===== config.mk =====
export PLATFORM = ihp-sg13g2
export DESIGN_NAME = tag_retire_queue
export DESIGN_NICKNAME = d
export VERILOG_FILES = /design/src/rtl/leg_pkg.sv /design/src/rtl/tag_retire_queue_ptr.sv /design/src/rtl/tag_retire_queue.sv
export SDC_FILE = /design/constraint.sdc
export NUM_CORES = 1
export LEC_CHECK = 0
export BUFFER_PORTS_ARGS = -buffer_cell sg13g2_buf_1
export CORE_MARGIN = 22
export CORE_UTILIZATION = 30
export CTS_CLUSTER_DIAMETER = 50
export DETAILED_ROUTE_END_ITERATION = 8
export PLACE_DENSITY = 0.51
export SYNTH_ARGS = -nofsm -noshare
export SYNTH_HDL_FRONTEND = slang
export SYNTH_HIERARCHICAL = 1
export SYNTH_SLANG_ARGS = --single-unit

===== constraint.sdc =====
create_clock -name clk -period 1.8 [get_ports clk]
set_clock_uncertainty 0.15 [all_clocks]
set_input_delay 0.27 -clock clk [delete_from_list [all_inputs] [get_ports clk]]
set_output_delay 0.27 -clock clk [all_outputs]
set_load 0.02 [all_outputs]

===== src/rtl/leg_pkg.sv =====
// Shared types for the rename/retire path: tag and arch widths, queue entry
// layout, and retire-queue state encoding.
package leg_pkg;
    localparam int DEPTH  = 16;
    localparam int TAG_W  = 9;
    localparam int ARCH_W = 5;
    localparam int IDX_W  = $clog2(DEPTH);

    typedef logic [TAG_W-1:0]  tag_t;
    typedef logic [ARCH_W-1:0] arch_t;
    typedef logic [IDX_W-1:0]  rob_id_t;
    typedef logic [IDX_W:0]    rob_ptr_t;

    typedef struct packed {
        logic  has_dst;
        arch_t arch;
        tag_t  new_tag;
        tag_t  old_tag;
    } rob_entry_t;

    typedef enum logic {
        TQ_RUN   = 1'b0,
        TQ_FLUSH = 1'b1
    } tq_state_e;
endpackage


===== src/rtl/tag_retire_queue_ptr.sv =====
// Wrap-bit ring pointer: low bits index the slot, MSB flips on each wrap so
// equal indices can be told apart as full or empty.
module tq_ptr #(
    parameter int IDX_W = 4
) (
    input  logic           clk,
    input  logic           reset,
    input  logic           inc,
    input  logic           dec,
    output logic [IDX_W:0] ptr
);
    localparam int PW = IDX_W + 1;

    logic [IDX_W:0] ptr_q, ptr_d;

    always_comb begin
        ptr_d = ptr_q + PW'(inc) - PW'(dec);
    end

    always_ff @(posedge clk) begin
        if (reset) ptr_q <= '0;
        else       ptr_q <= ptr_d;
    end

    assign ptr = ptr_q;
endmodule


===== src/rtl/tag_retire_queue.sv =====
// In-order retire queue for renamed destinations: retires completed entries from
// the head, returning old tags; on flush walks back from the tail returning new tags.
module tag_retire_queue
    import leg_pkg::*;
(
    input  logic              clk,
    input  logic              reset,
    input  logic              alloc_valid,
    output logic              alloc_ready,
    input  logic              alloc_has_dst,
    input  logic [ARCH_W-1:0] alloc_arch,
    input  logic [TAG_W-1:0]  alloc_new_tag,
    input  logic [TAG_W-1:0]  alloc_old_tag,
    output logic [IDX_W-1:0]  alloc_id,
    input  logic              done_valid,
    input  logic [IDX_W-1:0]  done_id,
    input  logic              flush,
    output logic              free_valid,
    input  logic              free_ready,
    output logic [TAG_W-1:0]  free_tag,
    output logic              commit_valid,
    output logic [ARCH_W-1:0] commit_arch,
    output logic [TAG_W-1:0]  commit_tag,
    output logic [IDX_W:0]    count,
    output logic              empty,
    output logic              full,
    output tq_state_e         dbg_state
);
    localparam int CW = IDX_W + 1;

    // Handshakes: alloc and free transfer on a cycle where valid && ready;
    // valid never depends on ready, and a held free offer keeps its tag stable.

    rob_entry_t        mem_q [DEPTH];
    logic [DEPTH-1:0]  valid_q, valid_d, done_q, done_d;
    tq_state_e         state_q, state_d;
    rob_ptr_t          head_ptr, tail_ptr;
    rob_id_t           head_idx, tail_idx, walk_idx;
    rob_entry_t        head_ent;
    logic              in_run, head_ready, walk_active, walk_has_dst;
    logic              retire, walk_step, alloc_fire;
    logic [IDX_W:0]    count_d;

    tq_ptr #(.IDX_W(IDX_W)) u_head (
        .clk(clk), .reset(reset), .inc(retire), .dec(1'b0), .ptr(head_ptr)
    );
    tq_ptr #(.IDX_W(IDX_W)) u_tail (
        .clk(clk), .reset(reset), .inc(alloc_fire), .dec(walk_step), .ptr(tail_ptr)
    );

    assign head_idx = head_ptr[IDX_W-1:0];
    assign tail_idx = tail_ptr[IDX_W-1:0];
    assign walk_idx = tail_idx - rob_id_t'(1);
    assign count    = tail_ptr - head_ptr;
    assign empty    = (head_ptr == tail_ptr);
    assign full     = (head_idx == tail_idx) && (head_ptr[IDX_W] != tail_ptr[IDX_W]);
    assign alloc_id = tail_idx;
    assign dbg_state = state_q;

    always_comb begin
        head_ent     = mem_q[head_idx];
        walk_has_dst = mem_q[walk_idx].has_dst;
        in_run       = (state_q == TQ_RUN);
        head_ready   = in_run && valid_q[head_idx] && done_q[head_idx];
        walk_active  = !in_run && !empty;

        free_valid   = head_ready ? head_ent.has_dst : (walk_active && walk_has_dst);
        free_tag     = in_run ? head_ent.old_tag : mem_q[walk_idx].new_tag;
        retire       = head_ready && (!head_ent.has_dst || free_ready);
        walk_step    = walk_active && (!walk_has_dst || free_ready);
        commit_valid = head_ready && head_ent.has_dst && free_ready;
        commit_arch  = head_ent.arch;
        commit_tag   = head_ent.new_tag;

        alloc_ready  = in_run && !full && !flush;
        alloc_fire   = alloc_valid && alloc_ready;
    end

    always_comb begin
        valid_d = valid_q;
        done_d  = done_q;
        if (in_run && done_valid && valid_q[done_id]) done_d[done_id] = 1'b1;
        if (retire) valid_d[head_idx] = 1'b0;
        if (walk_step) begin
            valid_d[walk_idx] = 1'b0;
            done_d[walk_idx]  = 1'b0;
        end
        if (alloc_fire) begin
            valid_d[tail_idx] = 1'b1;
            done_d[tail_idx]  = 1'b0;
        end

        count_d = count + CW'(alloc_fire) - CW'(retire) - CW'(walk_step);

        // The retire of the flush cycle still lands, so decide on the post-edge count.
        state_d = state_q;
        case (state_q)
            TQ_RUN:   if (flush && count_d != '0) state_d = TQ_FLUSH;
            TQ_FLUSH: if (count_d == '0) state_d = TQ_RUN;
            default:  state_d = TQ_RUN;
        endcase
    end

    always_ff @(posedge clk) begin
        if (reset) begin
            state_q <= TQ_RUN;
            valid_q <= '0;
            done_q  <= '0;
        end else begin
            state_q <= state_d;
            valid_q <= valid_d;
            done_q  <= done_d;
        end
    end

    always_ff @(posedge clk) begin
        if (alloc_fire) begin
            mem_q[tail_idx] <= '{has_dst: alloc_has_dst, arch: alloc_arch,
                                 new_tag: alloc_new_tag, old_tag: alloc_old_tag};
        end
    end
endmodule

Yosys cells after proc, flatten, opt, wreduce, memory -nomap -nowiden
Memory sizes are Yosys's and may differ from the RTL's. A register that Yosys moved wholly into a read port is not among the register bits.
Cells that the tools add are included.
Widths: inputs -> output; s select.
{ "classes": {"n_addsub": 8, "n_lt_le_gt_ge": 8, "eq_ne": 3, "n_mux": 28, "bitwise": 10, "n_reduce_logical": 28} }
{ "op_table": {"columns": ["cell", "count"], "rows": [
  ["$mux 16", 6],
  ["$and 16x16->16", 4],
  ["$not 16->16", 3],
  ["$or 16x16->16", 2],
  ["$lt 4x5->1 const B", 4],
  ["$logic_and 1x1->1", 19],
  ["$demux 1 s4", 4],
  ["$ge 4x1->1 const B", 4],
  ["$add 5x1->5", 3],
  ["$sub 5x1->5", 3],
  ["$bmux 1 s4", 3],
  ["$mux 1", 12],
  ["$mux 9", 1],
  ["$eq 5x5->1", 1],
  ["$logic_not 1->1", 5],
  ["$logic_not 5->1", 1],
  ["$reduce_bool 5->1", 1],
  ["$sub 5x5->5", 1],
  ["$eq 4x4->1", 1],
  ["$mux 4", 1],
  ["$sub 4x1->4 const B", 1],
  ["$logic_or 1x1->1", 2],
  ["$pmux 1 s2", 1],
  ["$ne 1x1->1", 1],
  ["$not 1->1", 1]
]} }
{ "word_totals": {"regBits": 43, "mem_bits_rw": 384, "in_bits": 34, "output_inout_bits": 38, "elab_cells": 91, "n_memories": 1} }
{ "mem_list": {"columns": ["memory", "words", "width", "read_ports", "rd_ports_with_merged_regs", "write_ports", "line_no", "rtl"], "rows": [
  ["mem_q", 16, 24, 2, 1, 1, "tag_retire_queue.sv:34", "rob_entry_t mem_q [DEPTH];"]
]} }

Longest topological paths before layout
Gate-level depths: netlist of run 1.
{ "logic_depth": {"ltp_word": 13, "mapped_depth": 13, "mapped_depth_nobuf": 9} }

Cells and area by module
The synthesis of run 1 kept the hierarchy.
{ "by_module_without_submodules": {"columns": ["mod", "n_inst", "cells_each", "area_each_um2", "seq_area_each_um2"], "rows": [
  ["tag_retire_queue", 1, 1498, 39764.2, 20428.3],
  ["tq_ptr", 2, 30, 520.7, 244.9]
]} }

Worst setup path before layout of run 1
No wires, ideal clock.
{ "synth_timing": {"path_type": "flip-flop to output port", "start": "reg u_tail.ptr_q[0], in the netlist u_tail/ptr[0]", "end": "out free_tag[3]", "arrival_time_ns": 1.580, "required_ns": 1.380, "slack_ns": -0.200, "path_stages_with_launch": 8, "n_path_buf": 4, "path_cell_list": "dfrbpq_1 -> buf_8 -> buf_2 -> buf_2 -> buf_2 -> mux4_1 -> mux4_1 -> mux2_1"} }
{ "synth_between": {"elab_chain_len": 3} }
{ "synth_rtl": {"columns": ["element", "line_no", "rtl"], "rows": [
  ["from (decl)", "tag_retire_queue_ptr.sv:14", "logic [IDX_W:0] ptr_q, ptr_d;"],
  ["from (signal assigned)", "tag_retire_queue_ptr.sv:22", "else ptr_q <= ptr_d;"],
  ["$sub 4x1->4", "tag_retire_queue.sv:53", "assign walk_idx = tail_idx - rob_id_t'(1);"],
  ["$mem_v2 16x24", null, null],
  ["$mux 9", "tag_retire_queue.sv:68", "free_tag = in_run ? head_ent.old_tag : mem_q[walk_idx].new_tag;"],
  ["to (decl)", "tag_retire_queue.sv:20", "output logic [TAG_W-1:0] free_tag,"]
]} }
Every way passes these cells.

Final worst setup path of run 1
{ "layout_timing": {"start": "reg u_head.ptr_q[1], in the netlist u_head/ptr[1]", "end": "out free_valid"} }
{ "layout_between": {"elab_chain_len": 5, "word_cells_on_any_way": 11, "cone_classes": "eq/ne (1); mux (5); reduce/logical (5)"} }
{ "layout_rtl": {"columns": ["element", "line_no", "rtl"], "rows": [
  ["from (decl)", "tag_retire_queue_ptr.sv:14", null],
  ["from (signal assigned)", "tag_retire_queue_ptr.sv:22", null],
  ["$bmux 1 s4 or $eq 5x5->1 (tied branches)", "tag_retire_queue.sv:64, tag_retire_queue.sv:55", null],
  ["$mux 1 (not written as such) or $logic_not 1->1 (tied branches)", "tag_retire_queue.sv:64, tag_retire_queue.sv:65", null],
  ["$logic_and 1x1->1 (on tied branches)", "tag_retire_queue.sv:64, tag_retire_queue.sv:65", null],
  ["$logic_and 1x1->1 (on tied branches)", "tag_retire_queue.sv:64, tag_retire_queue.sv:67", null],
  ["$mux 1 *", "tag_retire_queue.sv:67", "free_valid = head_ready ? head_ent.has_dst : (walk_active && walk_has_dst);"],
  ["to (decl)", "tag_retire_queue.sv:18", "output logic free_valid,"]
]} }
Mark *: on every way between the ends. The rest lies on a longest branch, timed or not. The select of a mux whose other input is x is not followed.

==> metrics.txt, run 1 <==
max-fanout violation count=1; Crit Path Category=flop to output port; global route hottest layer=Metal2; Die Width=412.8 um; row cnt=97; total CTS buffers=98; Cell Pwr Density=755.9 nW/um^2; area delta synth->final=37.50%; # Taps=0; RSZ-0062 raised after global routing=true; syn_area_per_cell=26.19 sq um; WP data required=1.38 ns; CTS sink cnt=427; Seq/Total Area, Yosys=51.26%; later-pin clock latency in the skew report=0.34 ns; worst rel slew slack=85.03%; Tmin final=2.078 ns; DR DRC count=0; Metal2 usage in global routing=16.40%; Max Fclk=481.2 MHz; Metal2 WL=47.17 mm; crit end category=output port; largest net degree at the start of global routing=17; vias in the first global route=16090; Tightest Pin Transition=0.3755 ns; Tot GR Track Use=6.916%; # diodes=0; Metal4 wire len=1.191 mm; GRT overflow=0; DR vias=14520; Tcrit/Tclk final=115.4%; die area=170400 sq um; mean number of vias per cell=5.885; Final Non-Filler Cells=2468; register bit total from synthesis=427; post-route ant nets=0; Root Driver=buf_16; Distinct cells, synth=43; drt pass-1 iters=4; Metal4 global-route usage=0.05904%; Arrival @ worst endpoint=1.66 ns; post-synth design cell area=40810 sq um; wire per inst=36.55 um; Worst Setup Slack, final=-0.2780 ns; Syn Inst Count=1558; Synth top area share=51.26%; number of DRC markers in iteration 0=600; max-capacitance violation count=0; clk slew on worst S/H paths=0.02 ns; Metal3 usage=11.64%; Final Max Tran Viols=0; dominant synthesized flop cell=dfrbpq_1; Yosys warning total=5; initial antenna violation count=1; Die Ht=412.8 um; H-tree lvl count=4; Fin. Hold Viols=0; ratio of cells with drive above 1 in the final layout=20.95%; Hold Worst Slack=0.05530 ns; Max rail drop VDD=20850 uV; synth top area cells=dfrbpq_1 (51%), mux2_1 (18%), mux4_1 (16%), buf_8 (2.0%), buf_1 (1.4%); Top Ports=72; final wirelength=90.20 mm; failing checks=max-fanout violations, negative setup slack; worst hold-check path type=input port to flop; fillers=7762; Lkg Pwr=5465 nW; Metal3 wire len=41.83 mm; core area=135200 sq um; Final nets=2432; Initial Util=30.19%; CTS tree=built; Setup TNS=-12.35 ns; Yosys top cell by area=dfrbpq_1; GPL Wtd Cong=0.4938; I/O Buffers=71; first-pass GRT wire length=132.1 mm; worst r2r path cells=12; final setup violation count=163; run status=finished with violations; clk buf depth=3; Cell Count Post-Placement=2188; critical path fanouts, max=6; CP startpoint kind=flop; Hold Path Depth=2; Post-DP HPWL=66.80 mm
[sequential cells by signal (all words and copies together) (netlist names)]
register	flops
mem_q	384
done_q	16
valid_q	16
u_head/ptr	5
u_tail/ptr	5
dbg_state	1
[cell usage after synthesis (2+ instances only)]
cell,count
a21o_1,11
nand2b_1,9
nand2_2,5
o21ai_1,39
a22oi_1,7
or2_1,10
tiehi,3
mux2_1,416
nor3_2,2
nor3_1,10
buf_16,6
buf_2,41
a221oi_1,7
nor4_2,4
nand2_1,41
and2_2,2
buf_8,35
inv_1,22
mux4_1,171
xor2_1,3
a21oi_1,34
and3_1,4
nor2b_2,4
nor2_1,41
nand3_1,22
and2_1,18
buf_4,23
xnor2_1,15
buf_1,77
nand4_1,2
nor2_2,5
dfrbpq_1,427
mux2_2,2
nor2b_1,15
nor4_1,17
[cell type report]
class	count	area, sq um	area share [%]
sequential	427	20930	37.30
multi-input combinational	921	17630	31.43
timing repair buffer	495	8216	14.64
clock buffer	132	5732	10.22
tie	431	3128	5.575
clock inverter	38	303.0	0.5400
inverter	24	168.7	0.3007
[layout by cell type (no fill, tap or decap), types with 31 or more instances in the layout]
master and n:
buf_2 59, buf_1 210, buf_8 157, dfrbpq_1 421, tiehi 427, o21ai_1 39
buf_16 170, inv_1 31, nand2_1 35, mux2_1 411, nor2_1 34, mux4_1 171
[power by group]
part	total (mW)	switching (mW)	internal (mW)
logic	10.7	4.01	6.65
clock network	14.3	3.99	10.3
registers	17.5	1.08	16.4
[cell families after synthesis]
logic type             synth area share (%)
multiplexers                          34.56
flip-flops                            51.26
AND/OR/NAND/NOR                       4.833
buffers and inverters                 6.194
AO/OA/AOI/OAI                         2.436
XOR/XNOR                             0.6403
other                               0.07114
[worst max-delay path, cell delays in order (launching register included)]
cell      delay [ns]
dfrbpq_2        0.25
buf_2           0.15
mux2_1          0.18
o21ai_1         0.14
nor4_2          0.06
o21ai_1         0.18
nand2b_2        0.15
o21ai_1         0.09
buf_2           0.12
[metrics by stage]
stage | cell area, sq um | setup slack, ns | total power, mW | util, %
final | 56110 | -0.2780 | 42.41 | 41.51
after CTS | 55310 | -0.3461 | 42.15 | 40.92
after detailed placement | 46650 | -0.1359 | 26.59 | 34.51
after global placement | 46650 | -0.1250 | 26.49 | 34.51
after floorplan | 44060 | -0.01048 | 23.65 | -
after global routing | 56110 | -0.4163 | 43.97 | 41.51
[final timing paths]
check             slack [ns]             to             start
setup / recovery       -0.28     free_valid     u_head/ptr[1]
setup reg to reg       -0.13  u_head/ptr[1]     u_head/ptr[1]
hold / removal          0.06    mem_q[9][5]  alloc_old_tag[5]
hold reg to reg         0.15      done_q[1]         done_q[1]
[metal layers]
| layer | share of wire (%) | up-vias |
|---|---|---|
| Metal1 | - | 7617 |
| Metal2 | 52 | 6762 |
| Metal3 | 46 | 143 |
| Metal4 | 1.3 | 2 |
| Metal5 | 0.016 | - |
[what timing repair did]
item / in CTS / in global routing
setup buffers: 88 / 47
resized for setup: 214 / 81
hold buffers: 13 / 0
pin swaps: 28 / 28
endpoints found under the hold margin: 25 / 0
endpoints found under the setup margin: 195 / 389
(Power assumes the default switching activity.)
==> inputs of run 2 (changes only) <==
Settings changed: SETUP_SLACK_MARGIN set to 0.5.
==> run 2 against run 1 <==
Against the previous run: combinational power rose by 4%; flip-flop and latch count did not move; the run still ends with max-fanout violations, negative setup slack unresolved; critical endpoint is now u_head/ptr[4]; count of clock-buffer cells in the layout rose by 3; final cell count rose by 2.4%.
==> metrics.txt, run 2 (synthesis results as in run 1) <==
run status=finished with violations; failing checks=max-fanout violations, negative setup slack; CP max-delay cell=dfrbpq_2; crit end category=flop; CP bufs+invs=7 (+5); I/O Buffers=71 (unchanged); Post-DP HPWL=66.99 mm (+0.28%); CP Depth=16 (+8); max-fanout violation count=1 (unchanged); commonest non-fill, non-tap cell in the layout=tiehi; wire per inst=36.22 um (-0.91%); drt pass-1 iters=4 (unchanged); CP delay by family, top=buffers and inverters; DR vias=14690 (+1.1%); max-capacitance violation count=0 (unchanged); CP startpoint kind=flop; total CTS buffers=99 (+1.0%); most frequent cells in the layout=tiehi (427), dfrbpq_1 (420), mux2_1 (411); final wirelength=91.52 mm (+1.5%); Crit Path Category=flop to flop; Final Non-Filler Cells=2527 (+2.4%); sequential cell area=20930 sq um (about the same); clk slew on worst S/H paths=0.02 ns (about the same); worst r2r path cells=16 (+4); CP startpoint=u_head/ptr[1]; Root Driver=buf_16; Die Width=412.8 um (unchanged); Die Ht=412.8 um (unchanged); Max rail drop VDD=18590 uV (-11%); Initial Util=30.19% (unchanged); internal reg-to-reg setup slack=-0.34 ns (-0.21 ns); Top Registers=mem_q: 384 flops, done_q: 16 flops, valid_q: 16 flops; clk buf depth=3 (unchanged); Worst Setup Slack, final=-0.3410 ns (-0.06298 ns); fillers=7555 (-2.7%); placed inst area=47360 sq um (+1.5%); crit path cell chain=buf_2 > mux2_1 > nor2_1 > nor4_2 > o21ai_1 > buf_2 > buf_1 > buf_1 > buf_1 > buf_2 > buf_8 > a21oi_2 > and2_1 > nand3_1 > mux2_1 > mux2_1; RR Startpoint=u_head/ptr[1]; Arrival @ worst endpoint=2.21 ns (+0.55 ns); worst hold-check path type=input port to flop; die area=170400 sq um (unchanged); CTS sink cnt=427 (unchanged); WP data required=1.87 ns (+0.49 ns); # Taps=0 (unchanged); largest reg by FF count=mem_q; Final Max Tran Viols=0 (unchanged); Cell Count Post-Placement=2209 (+0.96%); GRT overflow=0 (unchanged); max reg flops=384 (unchanged); first-pass GRT wire length=133.6 mm (+1.2%); GPL Wtd Cong=0.4907 (-0.63%); initial antenna violation count=0 (-1); critical path fanouts, max=7 (+1); area delta synth->final=44.18%; row cnt=97 (unchanged); mean number of vias per cell=5.812 (-1.2%); vias in the first global route=16330 (+1.5%); RR Endpoint=u_head/ptr[4]; area of the multi-input gates=17640 sq um (about the same); crit path to=u_head/ptr[4]; RSZ-0062 raised after global routing=true; largest net degree at the start of global routing=17 (unchanged); Tmin final=2.141 ns (+0.06298 ns); Cell Pwr Density=727.8 nW/um^2 (-3.7%); DR DRC count=0 (unchanged); later-pin clock latency in the skew report=0.34 ns (about the same); Final nets=2490 (+2.4%); worst rel slew slack=87.61% (+2.6 points); core area=135200 sq um (unchanged); CTS tree=built; final setup violation count=453 (+180%); Lkg Pwr=5370 nW (-1.7%); number of DRC markers in iteration 0=523 (-13%); # diodes=0 (unchanged); ratio of cells with drive above 1 in the final layout=22.71% (+1.8 points); post-route ant nets=0 (unchanged); Tightest Pin Transition=0.3108 ns (-0.06466 ns); Max Fclk=467.1 MHz (-2.9%); Fin. Hold Viols=0 (unchanged); Tot GR Track Use=6.983% (+0.067 points); Tcrit/Tclk final=118.9% (+3.5 points); max incr delay on CP=0.24 ns (about the same); H-tree lvl count=4 (unchanged); Top Ports=72 (unchanged); Finished Cell Area=58840 sq um (+4.9%)
## run 2: per-stage QoR
step	setup WS (ns)	hold slack, ns	util (%)	TNS, ns	power [mW]
6_report	-0.3410	0.05589	43.53	-44.80	42.82
5_1_grt	-0.4443	0.01533	43.53	-85.97	44.32
4_1_cts	-0.3389	0.0001848	42.57	-35.12	42.56
3_5_place_dp	-0.1083	0.1484	35.04	-4.311	26.65
3_3_place_gp	-0.1093	0.1440	35.04	-4.311	26.55
2_1_floorplan	0.003327	0.1208	-	0	24.03
## run 2: worst min-delay path by stage
stage	start	end	cells past startpoint
finish	alloc_new_tag[8]	mem_q[2][17]	2
global route	alloc_old_tag[6]	mem_q[10][6]	2
CTS	alloc_new_tag[7]	mem_q[3][16]	2
detailed placement	done_q[8]	done_q[8]	2
global placement	done_q[12]	done_q[12]	2
floorplan	done_q[8]	done_q[8]	2
## run 2: final cells by class
cell class | instances | share of cell area (%)
Sequential cell | 427 | 35.58
Multi-Input combinational cell | 921 | 29.98
Timing Repair Buffer | 552 | 18.55
Clock buffer | 135 | 9.788
Tie cell | 431 | 5.317
Clock inverter | 37 | 0.4410
Inverter | 24 | 0.3516
## run 2: metal layers
layer / GRT usage, % / up-vias / wire length (um)
Metal5: 0 / - / 0
Metal4: 0.03198 / 0 / 826
Metal3: 12.31 / 109 / 43830
Metal2: 15.89 / 6811 / 46870
Metal1: - / 7766 / -
## run 2: repair_timing
item | 4_1_cts | 5_1_grt
resized for setup | 302 | 87
pin swaps | 32 | 28
endpoints found under the hold margin | 31 | 1
hold buffers | 10 | 1
setup buffers | 97 | 38
endpoints found under the setup margin | 465 | 464
## run 2: report_power, final
part           switching (mW)  internal, mW  total [mW]
Sequential               1.09          16.4        17.5
Clock                    3.95          10.3        14.2
Combinational            4.13          6.96        11.1
Total                    9.16          33.7        42.8
